--- config.mk ---
export PLATFORM = ihp-sg13g2
export DESIGN_NAME = lif_tdm_scheduler_flat
export DESIGN_NICKNAME = d
export VERILOG_FILES = /design/src/rtl/lif_pkg.sv /design/src/rtl/lif_tdm_scheduler_if.sv /design/src/rtl/lif_tdm_scheduler_core.sv /design/src/rtl/lif_tdm_scheduler.sv /design/src/flat_wrapper.sv
export SDC_FILE = /design/constraint.sdc
export NUM_CORES = 1
export LEC_CHECK = 0
export ABC_AREA = 1
export BUFFER_PORTS_ARGS = -buffer_cell sg13g2_buf_1
export CAP_MARGIN = 40
export CORE_ASPECT_RATIO = 1.5
export CORE_MARGIN = 20
export CORE_UTILIZATION = 54
export CTS_CLUSTER_DIAMETER = 30
export DETAILED_ROUTE_END_ITERATION = 8
export PLACE_DENSITY = 0.79
export SKIP_LAST_GASP = 1
export SYNTH_ARGS = -nofsm -noshare
export SYNTH_HDL_FRONTEND = slang
export SYNTH_SLANG_ARGS = --single-unit
--- constraint.sdc ---
create_clock -name clk -period 1.35 [get_ports clk]
set_input_delay 0.135 -clock clk [delete_from_list [all_inputs] [get_ports clk]]
set_output_delay 0.135 -clock clk [all_outputs]
set_load 0.005 [all_outputs]
--- src/rtl/lif_pkg.sv ---
// Shared defaults and FSM encoding for the time-multiplexed LIF neuron scheduler.
package lif_pkg;

   localparam int LIF_N_NEURONS  = 4;
   localparam int LIF_WIDTH      = 8;
   localparam int LIF_THRESHOLD  = 128;
   localparam int LIF_LEAK_SHIFT = 1;

   typedef enum logic [1:0] {
      ST_IDLE   = 2'd0,
      ST_FETCH  = 2'd1,
      ST_COMMIT = 2'd2,
      ST_DONE   = 2'd3
   } lif_state_t;

   // Index width for a slot count; a single-slot build still needs one bit.
   function automatic int lif_addr_w(input int n);
      return (n > 1) ? $clog2(n) : 1;
   endfunction

endpackage

--- src/rtl/lif_tdm_scheduler_if.sv ---
// Control, configuration and readback signals of the LIF scheduler.
interface lif_tdm_scheduler_if
   import lif_pkg::*;
#(
   parameter int N_NEURONS = LIF_N_NEURONS,
   parameter int WIDTH     = LIF_WIDTH
);
   localparam int AW = lif_addr_w(N_NEURONS);

   logic                 tick;
   logic [WIDTH-1:0]     ext_current;
   logic                 cfg_we;
   logic [AW-1:0]        cfg_addr;
   logic                 cfg_src;
   logic [AW-1:0]        rd_addr;
   logic [WIDTH-1:0]     rd_data;
   logic                 busy;
   logic                 done;
   logic [N_NEURONS-1:0] spikes;
   logic                 overrun;

   modport master (
      output tick, ext_current, cfg_we, cfg_addr, cfg_src, rd_addr,
      input  rd_data, busy, done, spikes, overrun
   );

   modport slave (
      input  tick, ext_current, cfg_we, cfg_addr, cfg_src, rd_addr,
      output rd_data, busy, done, spikes, overrun
   );

endinterface

--- src/rtl/lif_tdm_scheduler_core.sv ---
// Leak / integrate / threshold / saturate datapath for one neuron update.
module lif_core
   import lif_pkg::*;
#(
   parameter int WIDTH      = LIF_WIDTH,
   parameter int THRESHOLD  = LIF_THRESHOLD,
   parameter int LEAK_SHIFT = LIF_LEAK_SHIFT
) (
   input  logic [WIDTH-1:0] state,
   input  logic [WIDTH-1:0] current,
   output logic             spike,
   output logic [WIDTH-1:0] next_state
);

   logic [WIDTH:0]   sum;
   logic [WIDTH-1:0] leaked;
   logic [WIDTH-1:0] sat;

   assign leaked = state >> LEAK_SHIFT;
   assign sum    = {1'b0, current} + {1'b0, leaked};
   // Threshold compared one bit wider so a THRESHOLD of 2^WIDTH never fires.
   assign spike  = ({1'b0, state} >= (WIDTH + 1)'(THRESHOLD));
   assign sat    = sum[WIDTH] ? {WIDTH{1'b1}} : sum[WIDTH-1:0];

   assign next_state = spike ? '0 : sat;

endmodule

--- src/rtl/lif_tdm_scheduler.sv ---
// Sweeps N LIF neurons through one shared lif_core, one slot per FETCH/COMMIT pair.
//
// state  | meaning
// IDLE   | waiting for tick; cfg writes accepted
// FETCH  | register state[slot] and its input current
// COMMIT | write back updated state, record spike bit, advance slot
// DONE   | one-cycle done pulse, spikes already updated
module lif_tdm_scheduler
   import lif_pkg::*;
#(
   parameter int N_NEURONS  = LIF_N_NEURONS,
   parameter int WIDTH      = LIF_WIDTH,
   parameter int THRESHOLD  = LIF_THRESHOLD,
   parameter int LEAK_SHIFT = LIF_LEAK_SHIFT
) (
   input  logic                clk,
   input  logic                rst_n,
   lif_tdm_scheduler_if.slave  bus
);

   localparam int            AW        = lif_addr_w(N_NEURONS);
   localparam logic [AW-1:0] LAST_SLOT = AW'(N_NEURONS - 1);

   lif_state_t           state_q;
   logic [AW-1:0]        slot_q;
   logic [AW-1:0]        prev_slot;
   logic [WIDTH-1:0]     ext_reg;
   logic [WIDTH-1:0]     mem_q [N_NEURONS];
   logic [N_NEURONS-1:0] src_sel;
   logic [N_NEURONS-1:0] sweep_vec;
   logic [N_NEURONS-1:0] sweep_next;
   logic [N_NEURONS-1:0] spikes_q;
   logic                 overrun_q;
   logic [WIDTH-1:0]     cur_state_q;
   logic [WIDTH-1:0]     cur_current_q;
   logic [WIDTH-1:0]     slot_current;
   logic                 core_spike;
   logic [WIDTH-1:0]     core_next;

   // Chained slots read the neighbour as stored now, so slot 0 sees last sweep's final slot.
   assign prev_slot    = (slot_q == '0) ? LAST_SLOT : slot_q - AW'(1);
   assign slot_current = src_sel[slot_q] ? mem_q[prev_slot] : ext_reg;

   always_comb begin
      sweep_next         = sweep_vec;
      sweep_next[slot_q] = core_spike;
   end

   lif_core #(
      .WIDTH      (WIDTH),
      .THRESHOLD  (THRESHOLD),
      .LEAK_SHIFT (LEAK_SHIFT)
   ) u_core (
      .state      (cur_state_q),
      .current    (cur_current_q),
      .spike      (core_spike),
      .next_state (core_next)
   );

   always_ff @(posedge clk) begin
      if (!rst_n) begin
         state_q       <= ST_IDLE;
         slot_q        <= '0;
         ext_reg       <= '0;
         src_sel       <= '0;
         sweep_vec     <= '0;
         spikes_q      <= '0;
         overrun_q     <= 1'b0;
         cur_state_q   <= '0;
         cur_current_q <= '0;
         for (int i = 0; i < N_NEURONS; i++) mem_q[i] <= '0;
      end else begin
         if (bus.tick && (state_q != ST_IDLE)) overrun_q <= 1'b1;
         case (state_q)
            ST_IDLE: begin
               if (bus.cfg_we) src_sel[bus.cfg_addr] <= bus.cfg_src;
               if (bus.tick) begin
                  ext_reg <= bus.ext_current;
                  slot_q  <= '0;
                  state_q <= ST_FETCH;
               end
            end
            ST_FETCH: begin
               cur_state_q   <= mem_q[slot_q];
               cur_current_q <= slot_current;
               state_q       <= ST_COMMIT;
            end
            ST_COMMIT: begin
               mem_q[slot_q] <= core_next;
               sweep_vec     <= sweep_next;
               if (slot_q == LAST_SLOT) begin
                  spikes_q <= sweep_next;
                  state_q  <= ST_DONE;
               end else begin
                  slot_q  <= slot_q + AW'(1);
                  state_q <= ST_FETCH;
               end
            end
            default: state_q <= ST_IDLE;
         endcase
      end
   end

   assign bus.rd_data = mem_q[bus.rd_addr];
   assign bus.busy    = (state_q != ST_IDLE);
   assign bus.done    = (state_q == ST_DONE);
   assign bus.spikes  = spikes_q;
   assign bus.overrun = overrun_q;

endmodule

--- src/flat_wrapper.sv ---
// flat-port wrapper written by rule: the top's interface ports become plain ports
module lif_tdm_scheduler_flat import lif_pkg::*;
#(
   parameter int N_NEURONS  = LIF_N_NEURONS,
   parameter int WIDTH      = LIF_WIDTH,
   parameter int THRESHOLD  = LIF_THRESHOLD,
   parameter int LEAK_SHIFT = LIF_LEAK_SHIFT
)
  (clk, rst_n, bus_tick, bus_ext_current, bus_cfg_we, bus_cfg_addr, bus_cfg_src, bus_rd_addr, bus_rd_data, bus_busy, bus_done, bus_spikes, bus_overrun);
  lif_tdm_scheduler_if #(.N_NEURONS(N_NEURONS), .WIDTH(WIDTH)) bus_i ();
  input  logic clk;
  input  logic rst_n;
  input wire logic [$bits(bus_i.tick)-1:0] bus_tick;
  input wire logic [$bits(bus_i.ext_current)-1:0] bus_ext_current;
  input wire logic [$bits(bus_i.cfg_we)-1:0] bus_cfg_we;
  input wire logic [$bits(bus_i.cfg_addr)-1:0] bus_cfg_addr;
  input wire logic [$bits(bus_i.cfg_src)-1:0] bus_cfg_src;
  input wire logic [$bits(bus_i.rd_addr)-1:0] bus_rd_addr;
  output wire logic [$bits(bus_i.rd_data)-1:0] bus_rd_data;
  output wire logic [$bits(bus_i.busy)-1:0] bus_busy;
  output wire logic [$bits(bus_i.done)-1:0] bus_done;
  output wire logic [$bits(bus_i.spikes)-1:0] bus_spikes;
  output wire logic [$bits(bus_i.overrun)-1:0] bus_overrun;
  assign bus_i.tick = bus_tick;
  assign bus_i.ext_current = bus_ext_current;
  assign bus_i.cfg_we = bus_cfg_we;
  assign bus_i.cfg_addr = bus_cfg_addr;
  assign bus_i.cfg_src = bus_cfg_src;
  assign bus_i.rd_addr = bus_rd_addr;
  assign bus_rd_data = bus_i.rd_data;
  assign bus_busy = bus_i.busy;
  assign bus_done = bus_i.done;
  assign bus_spikes = bus_i.spikes;
  assign bus_overrun = bus_i.overrun;
  lif_tdm_scheduler #(.N_NEURONS(N_NEURONS), .WIDTH(WIDTH), .THRESHOLD(THRESHOLD), .LEAK_SHIFT(LEAK_SHIFT)) u_core (.clk(clk), .rst_n(rst_n), .bus(bus_i));
endmodule
==> impl_metrics.ini, run 1 <==
[final_layout]
mostFrequentLayoutCells = buf_1, nand2_1, tiehi, a21oi_1, dfrbpq_1
fin_util = 0.687
antennaDiodeCount = 0
largest_reg_flops = 32
fin_nets = 649
syn2layout_area_growth_pct = 23.1
final_common_cell = buf_1
drive_above_1_share = 0.0908

[global_route]
grtUsageTotal = 0.0837
antenna_found_initial = 0
grt_pass1_vias = 3553
grt_max_degree = 17
grt_pass1_wl_mm = 22.2
grt.overflow.total = 0

[sta]
setup_viol = 28
fin_skew_ns = 0.00442
fin_crit_sh = 1.03
drv_fanout = 1
layout_setup_ws_ns = -0.0438
slew_violations = 0
clock.fmax_mhz = 717
worst-slew-pin-transition_ns = 0.448
rsz0062_at_grt = true
period_needed_ns = 1.39
hold_viol_final = 0
whs_ns = 0.0342
max_slew_margin = 0.821

[setup_path]
path_class = flop to flop
cp-end-kind = flop
r2r_cells = 15
slowest_stage = dfrbpq_2
crit_fanout = 7
crit_top_cell = nand2_2
arrival_ns = 1.62
crit_chain = xor2_1 > nand2_2 > nand2_2 > nand2_2 > nand2_2 > nand2_2 > nand2_2 > nand2_2 > nand2_2 > nand2_2 > nand2_2 > nand2_2 > nand2_2 > nand3_1 > nand2_1
cp.required_ns = 1.57
cp_slowest_stage_delay_ns = 0.19
worst_setup_path_start_kind = flop

[clock_network]
cts_tree = done
cts_buffer_depth = 2
cts.clk_slew.worst_paths_ns = 0.03
clock_latency_ns = 0.34
htree_levels = 4
cts.sinks = 71
numCtsBuffers = 17
ctsRootBufferMaster = buf_4

[logic_synthesis]
ys.flop_type = dfrbpq_1
synth_cell_types = 26
yosys_warnings = 1
ys_ff_latch = 71
synthesis.area_um2 = 7030
avgSynthCellArea_um2 = 15.2
yosysSeqAreaShare = 0.495
syn_inst = 461

[floorplan]
fp.dieH_um = 180
core_area_um2 = 12600
start_util = 0.558
die_w_um = 133
placementRows = 36
well_tap_count = 0
die_area_um2 = 23900
io_pins = 32

[drt]
drt-pass1-iter-count = 4
postRouteAntennaNets = 0
initialDrtViolationCount = 275
vias = 3762
drc = 0
viasPerCell = 5.89
avgRoutedWirePerCell_um = 21.6
totalWireLength_mm = 13.8

[run_status]
violations = max-fanout violations, negative setup slack
outcome = complete, but fails checks

[worst_hold_path]
hold_class = input port to flop
min_path_cells = 3

[power]
p_leak_uw = 0.287
p_per_area_nw_per_um2 = 559
peakVddDrop_mv = 7.83

[placed_design]
dpl.hpwl_mm = 10.6
place.gp.congestion = 0.499
portBuffers = 31

[run]
drv_cap = 0
routing by layer:
layer,track usage,vias to the layer above,part of all wire,routed length (µm)
Metal1,-,1927,-,-
Metal5,0,-,0.0016,22
Metal3,0.112,161,0.39,5430
Metal2,0.240,1670,0.54,7510
Metal4,0.00121,4,0.060,827
power breakdown:
part,switching [µW],internal [µW],total (µW)
Clock,568,913,1480
Sequential,39.6,2950,2990
Combinational,237,137,374
kinds of logic after synthesis:
logic type,share of synthesized area
DFF,0.495
buffers and inverters,0.0651
and+or+nand+nor,0.189
xor gates and xnor gates,0.0248
other,0.00103
AOI/OAI and AO/OA,0.225
worst max-delay path: cells and delay by family (launching register included):
| family | cells | cell delay, ns |
|---|---|---|
| flops | 1 | 0.19 |
| xor+xnor | 1 | 0.19 |
| simple gates | 14 | 0.88 |
layout make-up:
| type | count | area (µm²) |
|---|---|---|
| repair buffers | 110 | 947 |
| inverters | 30 | 172 |
| tie cells | 71 | 515 |
| clock inverters | 9 | 49.0 |
| fillers | 649 | 3950 |
| clock buffers | 17 | 392 |
| multi-input cells | 331 | 3090 |
| flip-flops and latches | 71 | 3490 |
path summary, 6_finish.rpt:
path                                        to  slack (ns)                                 start
max               u_core.mem_q[3][2]$_DFFE_PP_       -0.04  u_core.cur_current_q[2]$_SDFFE_PN0P_
min             u_core.state_q[0]$_SDFFE_PN0P_        0.03                              bus_tick
max reg2reg       u_core.mem_q[3][2]$_DFFE_PP_       -0.04  u_core.cur_current_q[2]$_SDFFE_PN0P_
min reg2reg  u_core.bus.spikes[3]$_SDFFE_PN0P_        0.29     u_core.bus.spikes[3]$_SDFFE_PN0P_
through the flow:
step	total power [µW]	setup slack [ns]	TNS, ns	cell area [µm²]	instances
2_1_floorplan	3240	0.0928	0	7540	531
3_3_place_gp	3340	0.0349	0	7930	589
3_5_place_dp	3350	-0.00527	-0.00807	7930	589
4_1_cts	4860	-0.00525	-0.0101	8620	637
5_1_grt	5010	-0.145	-3.30	8650	639
6_report	4840	-0.0438	-0.486	8650	639
cells in the mapped netlist, types with 2 or more instances:
cell type,number,area (µm²)
nand2_1,84,610
nor2b_1,6,54.4
nor2_1,9,65.3
buf_4,5,72.6
a221oi_1,8,116
nand2b_1,4,36.3
buf_1,18,131
xnor2_1,7,102
a21o_1,13,165
buf_2,4,36.3
a21oi_1,67,608
nand3_1,29,263
inv_1,27,147
dfrbpq_1,71,3480
a22oi_1,27,293
xor2_1,5,72.6
inv_2,2,14.5
nand2_2,21,229
nor4_1,4,43.5
o21ai_1,44,399
repair_timing:
action,4_1_cts,5_1_grt
gates resized for setup,2,5
endpoints found under the hold margin,10,1
pin swaps,4,4
gates cloned,0,0
setup buffers,13,3
setup endpoints to repair,28,32
hold buffers,9,1
(Power assumes the default switching activity.)
==> inputs of run 2 (changes only) <==
- CORE_UTILIZATION: 54 -> 60
- PLACE_DENSITY: 0.79 -> 0.86
==> impl_metrics.ini, run 2 (synthesis gave the netlist of run 1 again) <==
[sta]
setup_viol = 0
slew_violations = 0
rsz0062_at_grt = true
clock.fmax_mhz = 751
drv_fanout = 1
fin_skew_ns = 0.00366
max_slew_margin = 0.856
hold_viol_final = 0
fin_crit_sh = 0.987
worst-slew-pin-transition_ns = 0.361
period_needed_ns = 1.33

[setup_path]
cp_slowest_stage_delay_ns = 0.19
cp-end-kind = flop
critPathBufInv = 1
crit_top_cell = nand2_2
r2r_slack_ns = 0.02
slowest_stage = dfrbpq_2
cp_top_family = simple AND/OR/NAND/NOR gates
crit_fanout = 4
timing.rr.start = u_core.cur_current_q[2]$_SDFFE_PN0P_
reg2reg_to = u_core.mem_q[1][0]$_SDFFCE_PN0P_
path_class = flop to flop
crit_chain = xor2_1 > nand2_2 > nand2_2 > nand2_2 > nand2_2 > nand2_2 > nand2_2 > nand2_2 > nand2_2 > nand2_2 > nand2_2 > nand2_2 > buf_1 > nand2_2 > nand3_1 > nand2_1
arrival_ns = 1.55
r2r_cells = 16
cp.required_ns = 1.57
worst_setup_path_start_kind = flop

[drt]
viasPerCell = 6.08
initialDrtViolationCount = 407
drc = 0
postRouteAntennaNets = 0
vias = 3874
metal3_length_mm = 5.42
totalWireLength_mm = 14.3
drt-pass1-iter-count = 5
route.metal4.wl_mm = 1.15
avgRoutedWirePerCell_um = 22.4
metal2Wirelength_mm = 7.69

[global_route]
grt_max_degree = 17
grt_pass1_wl_mm = 23.2
antenna_found_initial = 0
grtUsageTotal = 0.0947
grt.overflow.total = 0
grt_pass1_vias = 3674

[floorplan]
placementRows = 34
die_area_um2 = 22200
io_pins = 32
fp.dieH_um = 173
well_tap_count = 0
start_util = 0.623
die_w_um = 128
core_area_um2 = 11300

[power]
p_per_area_nw_per_um2 = 561
swShare = 0.175
comb_power_share = 0.077
peakVddDrop_mv = 8.22
p_switching_uw = 850
pwr-share-clk = 0.306
power_frac_seq = 0.617
p_leak_uw = 0.215
p_int_uw = 4000

[worst_hold_path]
min_path_cells = 3
holdPathEnd = u_core.src_sel[1]$_SDFFE_PN0P_
holdCritStartpoint = bus_cfg_addr[1]
hold_class = input port to flop

[placed_design]
dpl.cell_count = 592
place.gp.congestion = 0.505
dpl_cell_area_um2 = 7920
portBuffers = 31
dpl.hpwl_mm = 10.9

[clock_network]
htree_levels = 4
cts_buffer_depth = 2
cts.sinks = 71
cts_tree = done
cts.clk_slew.worst_paths_ns = 0.03
clock_latency_ns = 0.34
numCtsBuffers = 17
ctsRootBufferMaster = buf_4

[final_layout]
mostFrequentLayoutCells = buf_1, nand2_1, tiehi, dfrbpq_1, a21oi_1
fin_nets = 647
syn2layout_area_growth_pct = 22.8
largest_reg_flops = 32
fillers = 502
fin_util = 0.765
drive_above_1_share = 0.0863
fin_cells = 637
antennaDiodeCount = 0
final_common_cell = buf_1
stdcell_area_um2 = 8630

[run]
drv_cap = 0

[run_status]
outcome = complete, but fails checks
violations = max-fanout violations
run 2: cell types whose count changed in the layout (fill, tap and decap cells not counted), sizes merged:
cell         before  now
buf             117  114
dlygate4sd3      10   11
run 2: area by class of cell:
| cell class | instances | area, µm² | area share |
|---|---|---|---|
| clock inverters | 9 | 49.0 | 0.00567 |
| multi-input cells | 331 | 3090 | 0.358 |
| tie cells | 71 | 515 | 0.0597 |
| inverters | 30 | 172 | 0.0200 |
| clock buffers | 17 | 392 | 0.0454 |
| flip-flops and latches | 71 | 3490 | 0.404 |
| repair buffers | 108 | 927 | 0.107 |
run 2: worst max path at each step:
stage	slack [ns]	startpoint	depth (start not counted)	end
2_1_floorplan	0.09	u_core.cur_state_q[1]$_SDFFE_PN0P_	16	u_core.mem_q[3][0]$_DFFE_PP_
3_3_place_gp	0.02	u_core.cur_current_q[2]$_SDFFE_PN0P_	15	u_core.mem_q[2][2]$_SDFFCE_PN0P_
3_5_place_dp	-0.05	u_core.cur_current_q[0]$_SDFFE_PN0P_	16	u_core.mem_q[1][0]$_SDFFCE_PN0P_
4_1_cts	-0.001	u_core.cur_state_q[1]$_SDFFE_PN0P_	17	u_core.mem_q[2][1]$_SDFFCE_PN0P_
5_1_grt	-0.1	u_core.cur_current_q[0]$_SDFFE_PN0P_	17	u_core.mem_q[1][0]$_SDFFCE_PN0P_
6_report	0.02	u_core.cur_current_q[2]$_SDFFE_PN0P_	16	u_core.mem_q[1][0]$_SDFFCE_PN0P_
run 2: what timing repair did:
action                     CTS  global route
setup endpoints to repair   28            34
setup buffers                3             5
hold endpoints to repair    14             0
hold buffers                11             0
gates resized for setup      2             7
pin swaps                    3             5
run 2: power groups by stage:
| stage | Sequential [µW] | Combinational, µW | Clock, µW |
|---|---|---|---|
| after global placement | 3010 | 325 | 0 |
| after global routing | 2990 | 419 | 1590 |
| after CTS | 2990 | 360 | 1510 |
| after floorplan | 3000 | 244 | 0 |
| after detailed placement | 3010 | 338 | 0 |
| final | 2990 | 375 | 1480 |
run 2: per-stage QoR:
step           power, µW  setup slack [ns]  hold WS, ns  setup TNS [ns]
2_1_floorplan       3240            0.0928        0.235               0
3_3_place_gp        3340            0.0216        0.270               0
3_5_place_dp        3350           -0.0527        0.279          -0.434
4_1_cts             4860          -0.00135       0.0613        -0.00135
5_1_grt             5000           -0.0960       0.0743           -1.85
6_report            4850            0.0176       0.0844               0
run 2: worst reg2reg max path: cells and delay by family, from the launching register on:
| family | cells | stage delay, ns |
|---|---|---|
| xor gates and xnor gates | 1 | 0.17 |
| buffers and inverters | 1 | 0.08 |
| and+or+nand+nor | 14 | 0.77 |
| DFF | 1 | 0.19 |
run 2: per-layer routing:
layer,vias to the layer above,part of all wire,GRT usage
Metal1,1926,-,-
Metal2,1728,0.54,0.269
Metal3,214,0.38,0.125
Metal4,6,0.080,0.00278
Metal5,-,0.0023,0
==> inputs of run 3 (changes only) <==
- SYNTH_HIERARCHICAL: not set -> 1
==> impl_metrics.ini, run 3 <==
[final_layout]
mostFrequentLayoutCells = buf_1, nand2_1, inv_1, tiehi, dfrbpq_1
final_common_cell = buf_1
fin_util = 0.768
drive_above_1_share = 0.113
largest_reg_flops = 32
fin_nets = 742
antennaDiodeCount = 0
syn2layout_area_growth_pct = 22.9

[global_route]
grt_pass1_vias = 3942
grt_max_degree = 17
grtUsageTotal = 0.0963
grt.overflow.total = 0
antenna_found_initial = 0
grt_pass1_wl_mm = 25.2

[clock_network]
cts.clk_slew.worst_paths_ns = 0.03
cts_tree = done
cts_buffer_depth = 2
ctsRootBufferMaster = buf_4
clock_latency_ns = 0.33
htree_levels = 4
cts.sinks = 71
numCtsBuffers = 17

[setup_path]
cp_top_family = simple AND/OR/NAND/NOR gates
timing.rr.start = u_core/cur_current_q[0]$_SDFFE_PN0P_
reg2reg_to = u_core/mem_q[0][3]$_SDFFCE_PN0P_
r2r_cells = 18
crit_fanout = 4
cp_slowest_stage_delay_ns = 0.19
worst_setup_path_start_kind = flop
crit_start = u_core/cur_current_q[0]$_SDFFE_PN0P_
slowest_stage = dfrbpq_2
cp.required_ns = 1.55
cp-end-kind = flop
critPathBufInv = 1
r2r_slack_ns = -0.21
crit_top_cell = nand2_2
crit_chain = nand2_2 > o21ai_1 > nand2_1 > nand2_2 > nand2_2 > nand2_2 > nand2_2 > nand2_2 > nand2_2 > nand2_2 > nand2_2 > nand2_2 > nand2_2 > buf_2 > a21oi_2 > nor2b_2 > nand2_2 > o21ai_1
path_class = flop to flop
arrival_ns = 1.76

[drt]
metal2Wirelength_mm = 8.15
metal3_length_mm = 5.75
avgRoutedWirePerCell_um = 21.6
drt-pass1-iter-count = 5
initialDrtViolationCount = 339
drc = 0
route.metal4.wl_mm = 1.85
postRouteAntennaNets = 0
totalWireLength_mm = 15.8
viasPerCell = 5.87
vias = 4295

[sta]
setup_viol = 32
hold_viol_final = 0
fin_skew_ns = 0.00428
clock.fmax_mhz = 639
layout_setup_ws_ns = -0.215
rsz0062_at_grt = true
max_slew_margin = 0.879
drv_fanout = 1
fin_crit_sh = 1.16
worst-slew-pin-transition_ns = 0.303
period_needed_ns = 1.56
slew_violations = 0

[logic_synthesis]
yosys_warnings = 5
syn_inst = 552
synthesis.area_um2 = 7500
avgSynthCellArea_um2 = 13.6

[power]
p_per_area_nw_per_um2 = 529
total_power_uw = 4870
peakVddDrop_mv = 7.34
p_leak_uw = 0.228

[floorplan]
io_pins = 32
die_area_um2 = 23200
placementRows = 35
die_w_um = 131
well_tap_count = 0
fp.dieH_um = 177
core_area_um2 = 12000
start_util = 0.625

[run]
drv_cap = 0

[placed_design]
dpl.hpwl_mm = 12.1
place.gp.congestion = 0.501
portBuffers = 31

[run_status]
outcome = complete, but fails checks
violations = max-fanout violations, negative setup slack

[worst_hold_path]
hold_class = input port to flop
min_path_cells = 3
holdPathEnd = u_core/ext_reg[0]$_SDFFE_PN0P_
holdCritStartpoint = bus_ext_current[0]
==> run 3: worst reg2reg max path: cells and delay by family, from the launching register on <==
family	cells	stage delay, ns
buffers and inverters	1	0.11
DFF	1	0.19
and+or+nand+nor	14	0.89
AOI/OAI and AO/OA	3	0.24
==> run 3: area by class of cell <==
class | instances | area (µm²)
inverter | 65 | 367
multi-input combinational | 383 | 3470
clock buffer | 17 | 392
tie | 71 | 515
clock inverter | 9 | 49.0
fill | 517 | 2780
sequential | 71 | 3490
timing repair buffer | 116 | 940
==> run 3: routing by layer <==
layer / up-vias / global-route usage / share of wire
Metal1: 2138 / - / -
Metal2: 1863 / 0.276 / 0.52
Metal3: 285 / 0.123 / 0.36
Metal4: 9 / 0.00838 / 0.12
Metal5: - / 0 / 0.0046
==> run 3: timing repair <==
action	CTS	global route
resized for setup	5	22
endpoints found under the hold margin	8	0
hold buffers	7	0
endpoints found under the setup margin	32	32
pin swaps	3	7
setup buffers	3	5
==> run 3: through the flow <==
stage          instance area (µm²)  setup slack (ns)  std cells  setup TNS (ns)  hold WS, ns
2_1_floorplan                 8040          0.000314        622               0        0.239
3_3_place_gp                  8500           -0.0712        692           -1.27        0.269
3_5_place_dp                  8500            -0.117        692           -2.79        0.279
4_1_cts                       9090            -0.125        727           -3.20      0.00615
5_1_grt                       9220            -0.347        732           -9.66       0.0125
6_report                      9220            -0.215        732           -5.15       0.0231
==> run 3: report_power, final <==
| part | internal, µW | total (µW) | switching [µW] |
|---|---|---|---|
| Sequential | 2940 | 2980 | 34.2 |
| Combinational | 153 | 411 | 259 |
| Clock | 912 | 1490 | 573 |
| Total | 4010 | 4870 | 866 |
==> run 3: worst max path at each step <==
stage / endpoint / cells past startpoint
2_1_floorplan: u_core/mem_q[2][5]$_SDFFCE_PN0P_ / 17
3_3_place_gp: u_core/mem_q[3][5]$_DFFE_PP_ / 17
3_5_place_dp: u_core/mem_q[2][2]$_SDFFCE_PN0P_ / 17
4_1_cts: u_core/mem_q[1][5]$_SDFFCE_PN0P_ / 17
5_1_grt: u_core/mem_q[0][3]$_SDFFCE_PN0P_ / 18
6_report: u_core/mem_q[0][3]$_SDFFCE_PN0P_ / 18
